==> config.mk <==
export PLATFORM = asap7
export DESIGN_NAME = inst_queue
export DESIGN_NICKNAME = d
export VERILOG_FILES = /design/src/rtl/core_pkg.sv /design/src/rtl/sync_fifo_mem.sv /design/src/rtl/inst_queue.sv
export SDC_FILE = /design/constraint.sdc
export NUM_CORES = 1
export LEC_CHECK = 0
export ABC_AREA = 1
export ABC_CLOCK_PERIOD_IN_PS = 580
export BUFFER_PORTS_ARGS = -buffer_cell BUFx3_ASAP7_75t_R
export CAP_MARGIN = 15
export CORE_MARGIN = 0.75
export CORE_UTILIZATION = 60
export CORNER = WC
export CTS_CLUSTER_DIAMETER = 30
export DETAILED_ROUTE_END_ITERATION = 10
export PLACE_DENSITY_LB_ADDON = 0.2
export SYNTH_ARGS = -nofsm -noshare
export SYNTH_HDL_FRONTEND = slang
export SYNTH_SLANG_ARGS = --single-unit
export TNS_END_PERCENT = 50
==> constraint.sdc <==
# times in ps, capacitances in fF
create_clock -name clk -period 580 [get_ports clk]
set_clock_uncertainty 5 [all_clocks]
set_input_delay 87 -clock clk [delete_from_list [all_inputs] [get_ports clk]]
set_output_delay 87 -clock clk [all_outputs]
set_load 2 [all_outputs]
==> src/rtl/core_pkg.sv <==
// core_pkg: definitions shared by the front-end stages.
//   XLEN     : architectural register/PC width
//   NOP_INST : instruction decode substitutes when the queue presents no entry
//   if_entry_t : one fetched {pc, inst} pair as held in the instruction queue
package core_pkg;

  localparam int XLEN = 32;

  localparam logic [XLEN-1:0] NOP_INST = 32'h0000_0013;

  typedef struct packed {
    logic [XLEN-1:0] pc;
    logic [XLEN-1:0] inst;
  } if_entry_t;

endpackage

==> src/rtl/sync_fifo_mem.sv <==
// sync_fifo_mem: DEPTH-entry storage array for fetched {pc, inst} pairs.
// The write port is registered and the read port is combinational.
// The storage has no reset; its owner decides when an entry is valid.
//   clk   : write clock
//   we    : write enable
//   waddr : write index
//   wdata : entry to store
//   raddr : read index
//   rdata : entry currently stored at raddr
module sync_fifo_mem
  import core_pkg::*;
#(
  parameter int DEPTH = 4,
  parameter int AW    = $clog2(DEPTH)
) (
  input  logic          clk,
  input  logic          we,
  input  logic [AW-1:0] waddr,
  input  if_entry_t     wdata,
  input  logic [AW-1:0] raddr,
  output if_entry_t     rdata
);

  if_entry_t mem [DEPTH];

  always_ff @(posedge clk) begin
    if (we) begin
      mem[waddr] <= wdata;
    end
  end

  assign rdata = mem[raddr];

endmodule

==> src/rtl/inst_queue.sv <==
// inst_queue: circular FIFO between fetch and decode.
// Fetched {pc, inst} pairs are captured and the oldest pair is presented to
// decode through a valid/ready handshake. Fetch is stalled while the queue is
// full. A flush from a taken branch empties the queue.
//   clk, rst_n     : clock, synchronous active-low reset
//   flush          : branch redirect; drops everything, including this cycle's input
//   in_valid/in_pc/in_inst : word offered by fetch
//   in_ready       : queue can take a word (not full)
//   fetch_stall    : inverse of in_ready, drives the fetch stall input
//   out_valid/out_pc/out_inst : head entry; pc/inst read as 0 while empty
//   out_misaligned : head entry has a PC that is not word aligned
//   out_ready      : decode consumes the head this cycle
//   count          : occupancy, 0..DEPTH
module inst_queue
  import core_pkg::*;
#(
  parameter int DEPTH = 4,
  parameter int AW    = $clog2(DEPTH)
) (
  input  logic            clk,
  input  logic            rst_n,
  input  logic            flush,
  input  logic            in_valid,
  input  logic [XLEN-1:0] in_pc,
  input  logic [XLEN-1:0] in_inst,
  output logic            in_ready,
  output logic            fetch_stall,
  output logic            out_valid,
  output logic [XLEN-1:0] out_pc,
  output logic [XLEN-1:0] out_inst,
  output logic            out_misaligned,
  input  logic            out_ready,
  output logic [AW:0]     count
);

  localparam logic [AW:0] FULL_CNT = (AW+1)'(DEPTH);

  logic [AW-1:0] wr_ptr;
  logic [AW-1:0] rd_ptr;
  logic          push;
  logic          pop;
  if_entry_t     wr_entry;
  if_entry_t     head;

  // Handshake status depends only on the registered count, so neither
  // out_ready nor flush reaches in_ready combinationally.
  assign in_ready    = (count != FULL_CNT);
  assign fetch_stall = ~in_ready;
  assign out_valid   = (count != '0);

  // A full queue refuses a push even when a pop happens in the same cycle.
  assign push = in_valid & in_ready & ~flush;
  assign pop  = out_valid & out_ready & ~flush;

  assign wr_entry.pc   = in_pc;
  assign wr_entry.inst = in_inst;

  sync_fifo_mem #(
    .DEPTH (DEPTH),
    .AW    (AW)
  ) u_mem (
    .clk   (clk),
    .we    (push),
    .waddr (wr_ptr),
    .wdata (wr_entry),
    .raddr (rd_ptr),
    .rdata (head)
  );

  // Storage is never cleared, so stale entries are masked while empty.
  assign out_pc         = out_valid ? head.pc   : '0;
  assign out_inst       = out_valid ? head.inst : '0;
  assign out_misaligned = out_valid & (out_pc[1:0] != 2'b00);

  always_ff @(posedge clk) begin
    if (!rst_n || flush) begin
      wr_ptr <= '0;
      rd_ptr <= '0;
      count  <= '0;
    end else begin
      // Pointers wrap naturally since DEPTH is a power of two.
      if (push) wr_ptr <= wr_ptr + 1'b1;
      if (pop)  rd_ptr <= rd_ptr + 1'b1;
      case ({push, pop})
        2'b10:   count <= count + 1'b1;
        2'b01:   count <= count - 1'b1;
        default: count <= count;
      endcase
    end
  end

endmodule

-- After elaboration in Yosys (flattened, before gate mapping)
Memory sizes are Yosys's and may differ from the RTL's. A register that Yosys moved wholly into a read port is not among the register bits.
Cells that the tools add are included.
- input bits: 69
- memory bits (writable): 256
- flip-flop bits (word level): 7
- output and inout bits: 71
- logic and storage cells: 30
- memories: 1
- add/sub/neg operators: 4
- eq/ne operators: 3
- reduce and logical (&&, ||, !) cells: 5
- mux-type cells: 7
- bitwise logic cells: 7
- memories (memory ; words ; width ; rd ports ; clocked after Yosys merged registers in ; write ports ; RTL line ; text):
    u_mem.mem ; 4 ; 64 ; 1 ; 1 ; 1 ; sync_fifo_mem.sv:24 ; if_entry_t mem [DEPTH];
- operators by type and width (cell ; count):
    $mux W32 ; 2
    $pmux W3 S2 ; 1
    $and A1 B1 Y1 ; 5
    $add A2 B1 Y2 const B ; 2
    $mux W2 ; 2
    $reduce_bool A2 Y1 ; 2
    $add A3 B1 Y3 const B ; 1
    $ne A3 B3 Y1 const B ; 1
    $reduce_bool A3 Y1 ; 1
    $sub A3 B1 Y3 const B ; 1
    $eq A2 B1 Y1 const B ; 1
    $eq A2 B2 Y1 const B ; 1
    $mux W1 ; 2
    $not A1 Y1 ; 2
    $logic_not A1 Y1 ; 1
    $logic_or A1 B1 Y1 ; 1

-- Longest topological paths before layout
Gate-level depths: netlist (run 1).
- depth in word-level cells: 5
- depth in mapped cells: 8
- mapped depth without buffers: 7

-- Modules after synthesis
A second synthesis (run 1) with hierarchy kept.
- cell total of the unflattened synthesis: 1947
- area, all modules: 254.713 um^2
- modules (own cells, without submodules) (module ; seq. area each (um^2) ; cells each ; instances ; area an instance (um^2)):
    sync_fifo_mem ; 74.650 ; 1814 ; 1 ; 241.532
    inst_queue ; 2.041 ; 133 ; 1 ; 13.180

-- Worst setup path before layout (run 1)
OpenSTA, ideal clock, no wires.
- kind: register -> register
- from: register count[0]
- to: memory u_mem.mem[2][10] (netlist bit)
- slack: 154.2 ps
- clock period less this slack: 425.8 ps
- library setup time: 29.9 ps
- cell stages (with the launch flop): 9
- data required time: 545.1 ps
- buffers on the path: 2
- arrival: 390.8 ps
- cells stage by stage: DFFHQNx1 > NAND2x2 > INVx1 > AOI21x1 > AND3x1 > BUFx3 > BUFx4f > NAND2x1 > OAI21x1
- cells in the longest elaborated chain, start to end: 5
- RTL lines (element ; RTL line ; text):
    start: declaration ; inst_queue.sv:33 ; output logic [AW:0] count
    start signal: assignment ; inst_queue.sv:85 ; 2'b10: count <= count + 1'b1;
    start signal: assignment ; inst_queue.sv:86 ; 2'b01: count <= count - 1'b1;
    start signal: assignment ; inst_queue.sv:87 ; default: count <= count;
    $ne A3 B3 Y1 ; inst_queue.sv:47 ; assign in_ready = (count != FULL_CNT);
    $and A1 B1 Y1 (2 in a row) ; inst_queue.sv:52 ; assign push = in_valid & in_ready & ~flush;
    $mux W1 ; sync_fifo_mem.sv:27 ; if (we) begin
    $mux W1 (not written as such) ; sync_fifo_mem.sv:28 ; mem[waddr] <= wdata;
    end: declaration ; sync_fifo_mem.sv:24 ;
Every way passes these cells.

==> summary.txt, run 1 <==
Worst setup path
  • Worst R2R Path Depth: 8
  • Crit-path most repeated cell: AO21x1
  • Critical path class: register to primary output
  • CP max stage cell: DFFHQNx3
  • Crit. End Element: primary output
  • CP Buf/Inv Count: 4
  • Critical Path RT: 488 ps
  • Crit path depth: 7
  • CP startpoint kind: register
  • Top Family by Delay on Critical Path: buffers and inverters
  • CP arrival: 489 ps
  • Cells along the critical path: BUFx4f, INVx8, BUFx6f, AO21x1, AO21x1, AOI21x1, BUFx3
  • Worst-path fanout max: 21
  • Max stage delay on crit path: 123 ps

Synth
  • Count leader, synth: AO21x1
  • Netlist cell types: 20
  • Top cell type's share of synthesized area: 42.71%
  • Synth Instances: 1410
  • Mapped Area: 180.9 um^2
  • Top_reg_cell synth: DFFHQNx1
  • Commonest cells in the netlist: AO21x1, DFFHQNx1, OAI21x1
  • Asr flop ratio synth: 0%
  • Synth Warn #: 1
  • Post-synthesis sequential area ratio: 42.71%
  • Avg Cell Area, Syn: 0.1283 um^2
  • Syn_nets: 1479
  • Synth area leaders: DFFHQNx1, AO21x1, OAI21x1
  • Post-synthesis register bit count: 265
  • Post-synth top area cell: DFFHQNx1

CTS
  • Clock Sinks: 265
  • Clock Pin Slew Worst Setup and Hold Paths: 22 ps
  • H-tree levels: 2
  • Root Driver: BUFx4
  • Worst-Skew Late Latency: 133 ps
  • CTS max path bufs: 3
  • Total CTS buffers: 35
  • CTS tree: built

Die
  • Die width: 18.86 um
  • Starting Density: 60.40%
  • DIE AREA: 355.9 um^2
  • Boundary pin count: 140
  • Row cnt: 64
  • Die height: 18.86 um
  • Core Region: 299.5 um^2

Routing
  • Routed M2 length: 1.371 mm
  • WL M4: 425 um
  • Total wire length: 3.752 mm
  • Vias: 13060
  • WL/cell: 2.132 um
  • Vias/cell: 7.419
  • Drt pass-1 iters: 4
  • DRT iter0 DRCs: 219
  • DRC violations left: 0
  • Uppermost layer routed: M5
  • Antenna viol nets, final: 0
  • M3 WL post-DR: 1.862 mm

Cells and area
  • Post-route insts no fill: 1760
  • P&R area growth vs syn: 15.77%
  • Final net count: 1678
  • # diodes: 0
  • Layout cell share with drive strength beyond 1: 21.81%
  • Fill cells: 1537
  • Utilization after layout: 69.93%

Place
  • Port-buffer cells: 139
  • Hpwl dp: 2.198 mm
  • Dpl cells: 1597
  • Placement Setup Slack: 84.81 ps
  • RD Place Congestion: 0.5421

Run
  • Number of max-cap violations: 0

Timing
  • FMAX: 1720 MHz
  • Final WS setup: -1.487 ps
  • Post-route minimum period: 581.5 ps
  • Post-route setup TNS: -3.320 ps
  • Final count of pins violating max slew: 0
  • Final worst-path cycle share: 100.3%
  • Slew headroom: 18.16%
  • Final setup viols: 5
  • Worst-margin pin slew: 261.9 ps
  • Final Hold Viols: 0
  • Hold_ws: 7.531 ps
  • Unrepaired setup endpoints after global routing: true

Global routing
  • Vias in the first global route: 12260
  • First-pass GRT wire length: 5.942 mm
  • Pin count of the biggest net entering global routing: 84
  • Total GRT Usage: 12.55%
  • GRT overflow: 0

Run status
  • Failing checks: setup timing
  • Status: finished with violations

Worst hold path
  • Hold depth: 4
  • Worst hold path class: input pin to register

Power
  • Leak: 2754 nW
  • Power per cell area: 5146 nW/um^2
  • VDD IR max: 1772 uV
## registers in the layout, indices dropped and copies added, names as in the netlist, named ones only
| name | count |
|---|---|
| u_mem.mem | 256 |
| count | 3 |
| wr_ptr | 2 |
| rd_ptr | 2 |
## worst min-delay path, cell delays in order
cell and delay (ps):
BUFx2 23, BUFx3 26, NAND2x1 18, OAI21x1 13
## layer usage
layer | vias to the layer above | global-route usage (%)
M1 | 5114 | -
M2 | 6998 | 29.46
M3 | 812 | 26.21
M4 | 133 | 2.778
M5 | 0 | 2.310
M6 | 0 | 0
M7 | - | 0
## stage by stage
step | area [um^2] | power, mW
after floorplan | 180.9 | 0.7005
after global placement | 191.0 | 0.7260
after detailed placement | 191.0 | 0.7291
after CTS | 207.3 | 1.078
after global routing | 209.5 | 1.108
final | 209.5 | 1.078
## area by class of cell
type	instances	area [um^2]	area share (%)
inverter	147	6.663	3.181
sequential	265	77.36	36.93
tap	128	3.732	1.782
timing repair buffer	276	25.76	12.30
clock inverter	2	0.1458	0.06961
clock buffer	58	8.252	3.940
timing repair inverter	2	0.1458	0.06961
multi-input combinational	882	87.39	41.72
## layout by cell type (no fill, tap or decap), drive strengths merged
cell,n
BUF,334
AND2,2
AND3,4
NOR2,10
OAI21,264
AOI21,70
AO21,383
OA21,3
XOR2,1
INV,151
NOR3,2
NAND2,141
OR3,2
DFFHQN,265
## final timing paths
| check | start | endpoint | slack, ps |
|---|---|---|---|
| setup / recovery | register | out_pc[7] | -1 |
| setup reg to reg | count[0] | u_mem.mem[0][19] | 40 |
| hold / removal | in_pc[17] | u_mem.mem[2][49] | 8 |
| hold reg to reg | u_mem.mem[2][42] | u_mem.mem[2][42] | 71 |
## report_power, final
part           switching (mW)  internal, mW  total, mW  leakage, nW
sequential             0.0294         0.515      0.545          849
clock                   0.149         0.204      0.353          150
combinational          0.0872        0.0905      0.179         1760
total                   0.265         0.810       1.08         2750
## cells by family (layout without fill, tap and decap cells)
| logic type | Yosys count | count (layout) | synth area share (%) |
|---|---|---|---|
| and+or+nand+nor | 161 | 161 | 7.962 |
| AOI/OAI and AO/OA | 720 | 720 | 40.22 |
| DFF | 265 | 265 | 42.71 |
| xor gates and xnor gates | 1 | 1 | 0.08865 |
| buffers and inverters | 263 | 485 | 9.018 |
## timing repair
item,4_1_cts,5_1_grt
cloned,7,3
hold buffers,64,14
endpoints found under the setup margin,65,65
setup buffers,9,7
pin swaps,3,3
endpoints found under the hold margin,256,14
gates resized for setup,47,18
Power figures use the tool's default switching activity.
==> run 2: changes to the inputs <==
--- a/config.mk
+++ b/config.mk
@@ -5,7 +5,6 @@
 export SDC_FILE = /design/constraint.sdc
 export NUM_CORES = 1
 export LEC_CHECK = 0
-export ABC_AREA = 1
 export ABC_CLOCK_PERIOD_IN_PS = 580
 export BUFFER_PORTS_ARGS = -buffer_cell BUFx3_ASAP7_75t_R
 export CAP_MARGIN = 15
@@ -15,6 +14,7 @@
 export CTS_CLUSTER_DIAMETER = 30
 export DETAILED_ROUTE_END_ITERATION = 10
 export PLACE_DENSITY_LB_ADDON = 0.2
+export RECOVER_POWER = 50
 export SYNTH_ARGS = -nofsm -noshare
 export SYNTH_HDL_FRONTEND = slang
 export SYNTH_SLANG_ARGS = --single-unit
==> run 2 against run 1 <==
The flow still finishes with violations (setup timing). Cell count is 2.1% lower. Design area up 1.2%. Power up 8.5%. Clock power is 3% lower. Critical path depth is 1 lower. Core utilization fell by 3.4 points. Combinational power rose by 30%. Sequential power up 9.2%. Fmax down 0.90%. Worst setup slack worse by 5.3 ps. Critical endpoint is now u_mem.mem[1][34]. Highest routed layer unchanged.
==> summary.txt, run 2 <==
CTS
  • Total CTS buffers: 34
  • CTS tree: built
  • Clock Pin Slew Worst Setup and Hold Paths: 23 ps
  • H-tree levels: 2
  • Clock Sinks: 265
  • CTS max path bufs: 3
  • Worst-Skew Late Latency: 135 ps
  • Root Driver: BUFx4

Worst setup path
  • CP arrival: 709 ps
  • Critical path class: register to register
  • CP Buf/Inv Count: 2
  • CP startpoint kind: register
  • Top Family by Delay on Critical Path: buffers and inverters
  • Critical Path RT: 702 ps
  • Cells along the critical path: NAND2x1, OA211x2, BUFx3, BUFx5, AOI21x1, AO21x2
  • Crit. End Element: register
  • Worst-path fanout max: 38
  • CP max stage cell: DFFHQNx1
  • Max stage delay on crit path: 117 ps

Global routing
  • Pin count of the biggest net entering global routing: 66
  • First-pass GRT wire length: 6.003 mm
  • GRT overflow: 0
  • Vias in the first global route: 12160
  • Total GRT Usage: 12.00%

Die
  • Core Region: 318.5 um^2
  • Die width: 19.42 um
  • Row cnt: 66
  • Starting Density: 60.48%
  • Boundary pin count: 140
  • Die height: 19.42 um
  • DIE AREA: 377.0 um^2

Cells and area
  • Most common cell after layout, fill and taps aside: DFFHQNx1
  • Max reg flops: 256
  • Largest regs: u_mem.mem (256), count (3)
  • Post-route insts no fill: 1723
  • Final net count: 1641
  • P&R area growth vs syn: 10.08%
  • # diodes: 0
  • Most frequent cells in the layout: DFFHQNx1, AOI21x1, AO21x2
  • Utilization after layout: 66.58%
  • Layout cell share with drive strength beyond 1: 46.20%
  • Multi-input logic area: 93.33 um^2
  • Reg area: 77.32 um^2
  • Fill cells: 1683
  • Biggest register: u_mem.mem

Power
  • VDD IR max: 1670 uV
  • Power per cell area: 5516 nW/um^2
  • Leak: 2781 nW

Routing
  • Antenna viol nets, final: 0
  • Drt pass-1 iters: 3
  • Total wire length: 3.824 mm
  • DRT iter0 DRCs: 273
  • Vias/cell: 7.641
  • DRC violations left: 0
  • Vias: 13170
  • WL/cell: 2.219 um

Synth
  • Synth Instances: 1418
  • Avg Cell Area, Syn: 0.1358 um^2
  • Post-synth top area cell: DFFHQNx1
  • Top cell type's share of synthesized area: 40.12%
  • Netlist cell types: 24
  • Commonest cells in the netlist: DFFHQNx1, AOI21x1, AO21x2
  • Post-synthesis register bit count: 265
  • Syn_nets: 1487
  • Mapped Area: 192.6 um^2
  • Synth Warn #: 1
  • Asr flop ratio synth: 0%
  • Count leader, synth: DFFHQNx1
  • Post-synthesis sequential area ratio: 40.12%
  • Top_reg_cell synth: DFFHQNx1
  • Synth area leaders: DFFHQNx1, AOI21x1, AO21x2

Timing
  • Final WS setup: -6.756 ps
  • Post-route minimum period: 586.8 ps
  • Post-route setup TNS: -94.18 ps
  • Final worst-path cycle share: 101.2%
  • Final Hold Viols: 0
  • Final count of pins violating max slew: 0
  • Final setup viols: 31
  • Unrepaired setup endpoints after global routing: true
  • Worst-margin pin slew: 261.2 ps
  • FMAX: 1704 MHz
  • Slew headroom: 18.36%

Place
  • Port-buffer cells: 139
  • RD Place Congestion: 0.5298
  • Dpl cells: 1589
  • Hpwl dp: 2.129 mm

Worst hold path
  • Worst hold path class: input pin to register

Run status
  • Status: finished with violations
  • Failing checks: setup timing

Run
  • Number of max-cap violations: 0
run 2: changes by cell type after synthesis, sizes merged, moves of 4 or more:
cell | previous run | this run
OAI21 | 264 | 3
AOI21 | 70 | 258
OA211 | 0 | 129
AO21 | 383 | 261
OA21 | 3 | 68
BUF | 116 | 134
NAND2 | 141 | 128
AND2 | 2 | 14
INV | 147 | 139
NOR2 | 10 | 6
run 2: path summary, 6_finish.rpt:
check	endpoint	start	slack (ps)	cells past startpoint
worst max-delay path	u_mem.mem[1][34]	count[0]	-7	6
worst min-delay path	u_mem.mem[0][21]	in_inst[21]	8	3
worst max register to register	u_mem.mem[1][34]	count[0]	-7	6
worst min register to register	u_mem.mem[0][33]	u_mem.mem[0][33]	96	2
run 2: cell families (layout without fill, tap and decap cells):
group	after synthesis	after routing	share of synthesized area, %
compound gates	721	721	40.83
buf+inv	273	446	11.51
flops	265	265	40.12
simple gates	157	157	7.372
xor+xnor	2	2	0.1665
run 2: power by group:
group | total [mW] | switching, mW | internal, mW
Clock | 0.343 | 0.147 | 0.196
Combinational | 0.232 | 0.0870 | 0.143
Sequential | 0.595 | 0.0560 | 0.538
run 2: area by class of cell:
cell class,instances,area share (%)
Multi-Input combinational cell,880,44.01
Clock buffer,55,3.747
Inverter,139,2.881
Sequential cell,265,36.46
Timing Repair Buffer,252,11.08
Tap cell,132,1.815
run 2: per-layer routing:
layer	vias up	GRT usage [%]	wire (um)
M1	5168	-	-
M2	7203	27.50	1449
M3	669	25.58	1946
M4	126	2.377	317
M5	0	2.565	110
M6	0	0	0
M7	-	0	0
run 2: tightest hold or removal path, delay by kind of cell:
family	cells	cell delay [ps]
AO/OA/AOI/OAI	1	31
buffers and inverters	2	51
run 2: repair_timing:
action | in CTS | in global routing
setup buffers | 0 | 7
endpoints found under the hold margin | 258 | 1
hold buffers | 67 | 1
pin swaps | 6 | 15
setup endpoints to repair | 65 | 64
cloned | 2 | 2
gates resized for setup | 39 | 20
run 2: through the flow:
step / hold WS (ps) / cell area (um^2) / power (mW) / setup WS, ps
floorplan: 75.79 / 192.6 / 0.8097 / 164.5
global placement: 95.34 / 196.1 / 0.8282 / 102.9
detailed placement: 96.04 / 196.1 / 0.8329 / 95.97
CTS: 3.232 / 210.5 / 1.170 / -1.118
global route: 0.1262 / 212.1 / 1.203 / -15.59
finish: 8.180 / 212.1 / 1.170 / -6.756
==> run 3: changes to the inputs <==
--- a/config.mk
+++ b/config.mk
@@ -7,9 +7,11 @@
 export LEC_CHECK = 0
 export ABC_CLOCK_PERIOD_IN_PS = 580
 export BUFFER_PORTS_ARGS = -buffer_cell BUFx3_ASAP7_75t_R
-export CAP_MARGIN = 15
+export CAP_MARGIN = 40
+export CELL_PAD_IN_SITES_DETAIL_PLACEMENT = 0
+export CELL_PAD_IN_SITES_GLOBAL_PLACEMENT = 1
 export CORE_MARGIN = 0.75
-export CORE_UTILIZATION = 60
+export CORE_UTILIZATION = 48
 export CORNER = WC
 export CTS_CLUSTER_DIAMETER = 30
 export DETAILED_ROUTE_END_ITERATION = 10
==> run 3 against run 2 <==
The run still ends with setup timing unresolved. Combinational power about the same. Highest routed layer unchanged. Global-route usage is 1.6 points lower. Design area grew 0.68%. Cell count grew 0.93%. First-iteration DRC count down 22%. Sequential share of layout area is 0.25 points lower. Worst setup slack worse by 5.7 ps. Non-clock buffer count down 3. Fmax fell by 0.97%. Routed wire length up 4.2%.
==> summary.txt, run 3 (synthesis results as in run 2) <==
Timing
  • Final WS setup: -12.50 ps
  • Final Hold Viols: 0
  • Unrepaired setup endpoints after global routing: true
  • Slew headroom: 6.312%
  • Post-route minimum period: 592.5 ps
  • FMAX: 1688 MHz
  • Final setup viols: 20
  • Final worst-path cycle share: 102.2%
  • Worst-margin pin slew: 299.8 ps
  • Hold_ws: 9.805 ps
  • Final count of pins violating max slew: 0
  • Post-route setup TNS: -126.2 ps

Worst hold path
  • Worst hold endpoint: u_mem.mem[0][34]
  • Hold depth: 3
  • Worst hold path class: input pin to register
  • Hold path start: in_pc[2]

Global routing
  • Vias in the first global route: 11890
  • Total GRT Usage: 10.38%
  • First-pass GRT wire length: 6.174 mm
  • GRT overflow: 0
  • Pin count of the biggest net entering global routing: 67

Die
  • Core Region: 393.8 um^2
  • Die height: 21.53 um
  • Boundary pin count: 140
  • DIE AREA: 463.6 um^2
  • Die width: 21.53 um
  • Row cnt: 73
  • Starting Density: 48.92%

Cells and area
  • Max reg flops: 256
  • Utilization after layout: 54.21%
  • Biggest register: u_mem.mem
  • Layout cell share with drive strength beyond 1: 46.20%
  • Most common cell after layout, fill and taps aside: DFFHQNx1
  • Final net count: 1638
  • # diodes: 0
  • Most frequent cells in the layout: DFFHQNx1, AOI21x1, AO21x2
  • P&R area growth vs syn: 10.83%
  • Largest regs: u_mem.mem (256), count (3)

Routing
  • Vias/cell: 7.503
  • Routed M2 length: 1.609 mm
  • Vias: 13050
  • DRC violations left: 0
  • WL/cell: 2.292 um
  • Antenna viol nets, final: 0
  • WL M4: 287 um
  • Drt pass-1 iters: 4
  • DRT iter0 DRCs: 212
  • Total wire length: 3.986 mm
  • M3 WL post-DR: 1.979 mm

Worst setup path
  • Critical path class: register to primary output
  • Crit. End Element: primary output
  • CP arrival: 500 ps
  • Reg-to-reg startpoint: count[0]
  • R2R Setup Slk: 3 ps
  • Max stage delay on crit path: 132 ps
  • Critical Path RT: 488 ps
  • CP startpoint kind: register
  • Worst-path fanout max: 66
  • CP max stage cell: DFFHQNx3
  • Worst r2r dst: u_mem.mem[0][52]
  • Cells along the critical path: BUFx16f, OA211x2, OA21x2, BUFx6f
  • Worst R2R Path Depth: 5

CTS
  • Total CTS buffers: 34
  • Clock Sinks: 265
  • Clock Pin Slew Worst Setup and Hold Paths: 23 ps
  • Root Driver: BUFx4
  • Worst-Skew Late Latency: 134 ps
  • H-tree levels: 2
  • CTS max path bufs: 3
  • CTS tree: built

Place
  • Placement Setup Slack: 83.23 ps
  • RD Place Congestion: 0.5494
  • Hpwl dp: 2.260 mm
  • Port-buffer cells: 139

Run
  • Number of max-cap violations: 0

Power
  • Leak: 2827 nW
  • VDD IR max: 1606 uV
  • Power per cell area: 5535 nW/um^2
  • Post-layout total power: 1.182 mW

Run status
  • Status: finished with violations
  • Failing checks: setup timing
==> run 3: layout make-up <==
class | count | area (um^2)
flip-flops and latches | 265 | 77.32
fillers | 2094 | 180.3
well taps | 146 | 4.257
clock buffers | 60 | 8.442
multi-input cells | 880 | 93.18
inverters | 139 | 6.153
repair buffers | 249 | 24.14
==> run 3: worst max-delay path by stage <==
stage / end / slack [ps] / cells past startpoint / start
after global routing: out_inst[2] / -26 / 6 / register
after detailed placement: u_mem.mem[2][45] / 83 / 6 / count[0]
after global placement: u_mem.mem[2][45] / 93 / 6 / count[0]
after floorplan: out_inst[23] / 165 / 6 / register
final: out_inst[9] / -12 / 4 / register
after CTS: out_misaligned / -8 / 7 / register
==> run 3: worst max-delay path, delay by kind of cell (launching register included) <==
family          cells  cell delay (ps)
compound gates      2              115
buf+inv             2               85
flops               1              132
==> run 3: per-stage QoR <==
stage / area, um^2 / instances
6_report: 213.5 / 1739
5_1_grt: 213.5 / 1739
4_1_cts: 212.5 / 1734
3_5_place_dp: 196.6 / 1602
3_3_place_gp: 196.6 / 1602
2_1_floorplan: 192.6 / 1418
==> run 3: timing repair <==
action / in CTS / in global routing
pin swaps: 26 / 12
setup buffers: 5 / 1
setup endpoints to repair: 66 / 65
hold buffers: 67 / 4
endpoints found under the hold margin: 258 / 4
gates resized for setup: 53 / 16
==> run 3: metal layers <==
metal	up-vias	track usage, %	part of all wire [%]
M7	-	0	0
M6	0	0	0
M5	0	1.966	2.7
M4	129	1.926	7.2
M3	554	21.58	50
M2	7196	24.89	40
M1	5168	-	-
==> run 3: power breakdown <==
| group | internal [mW] | switching, mW | total [mW] |
|---|---|---|---|
| Clock | 0.206 | 0.150 | 0.356 |
| Sequential | 0.538 | 0.0554 | 0.594 |
| Combinational | 0.143 | 0.0862 | 0.231 |
| Total | 0.887 | 0.292 | 1.18 |
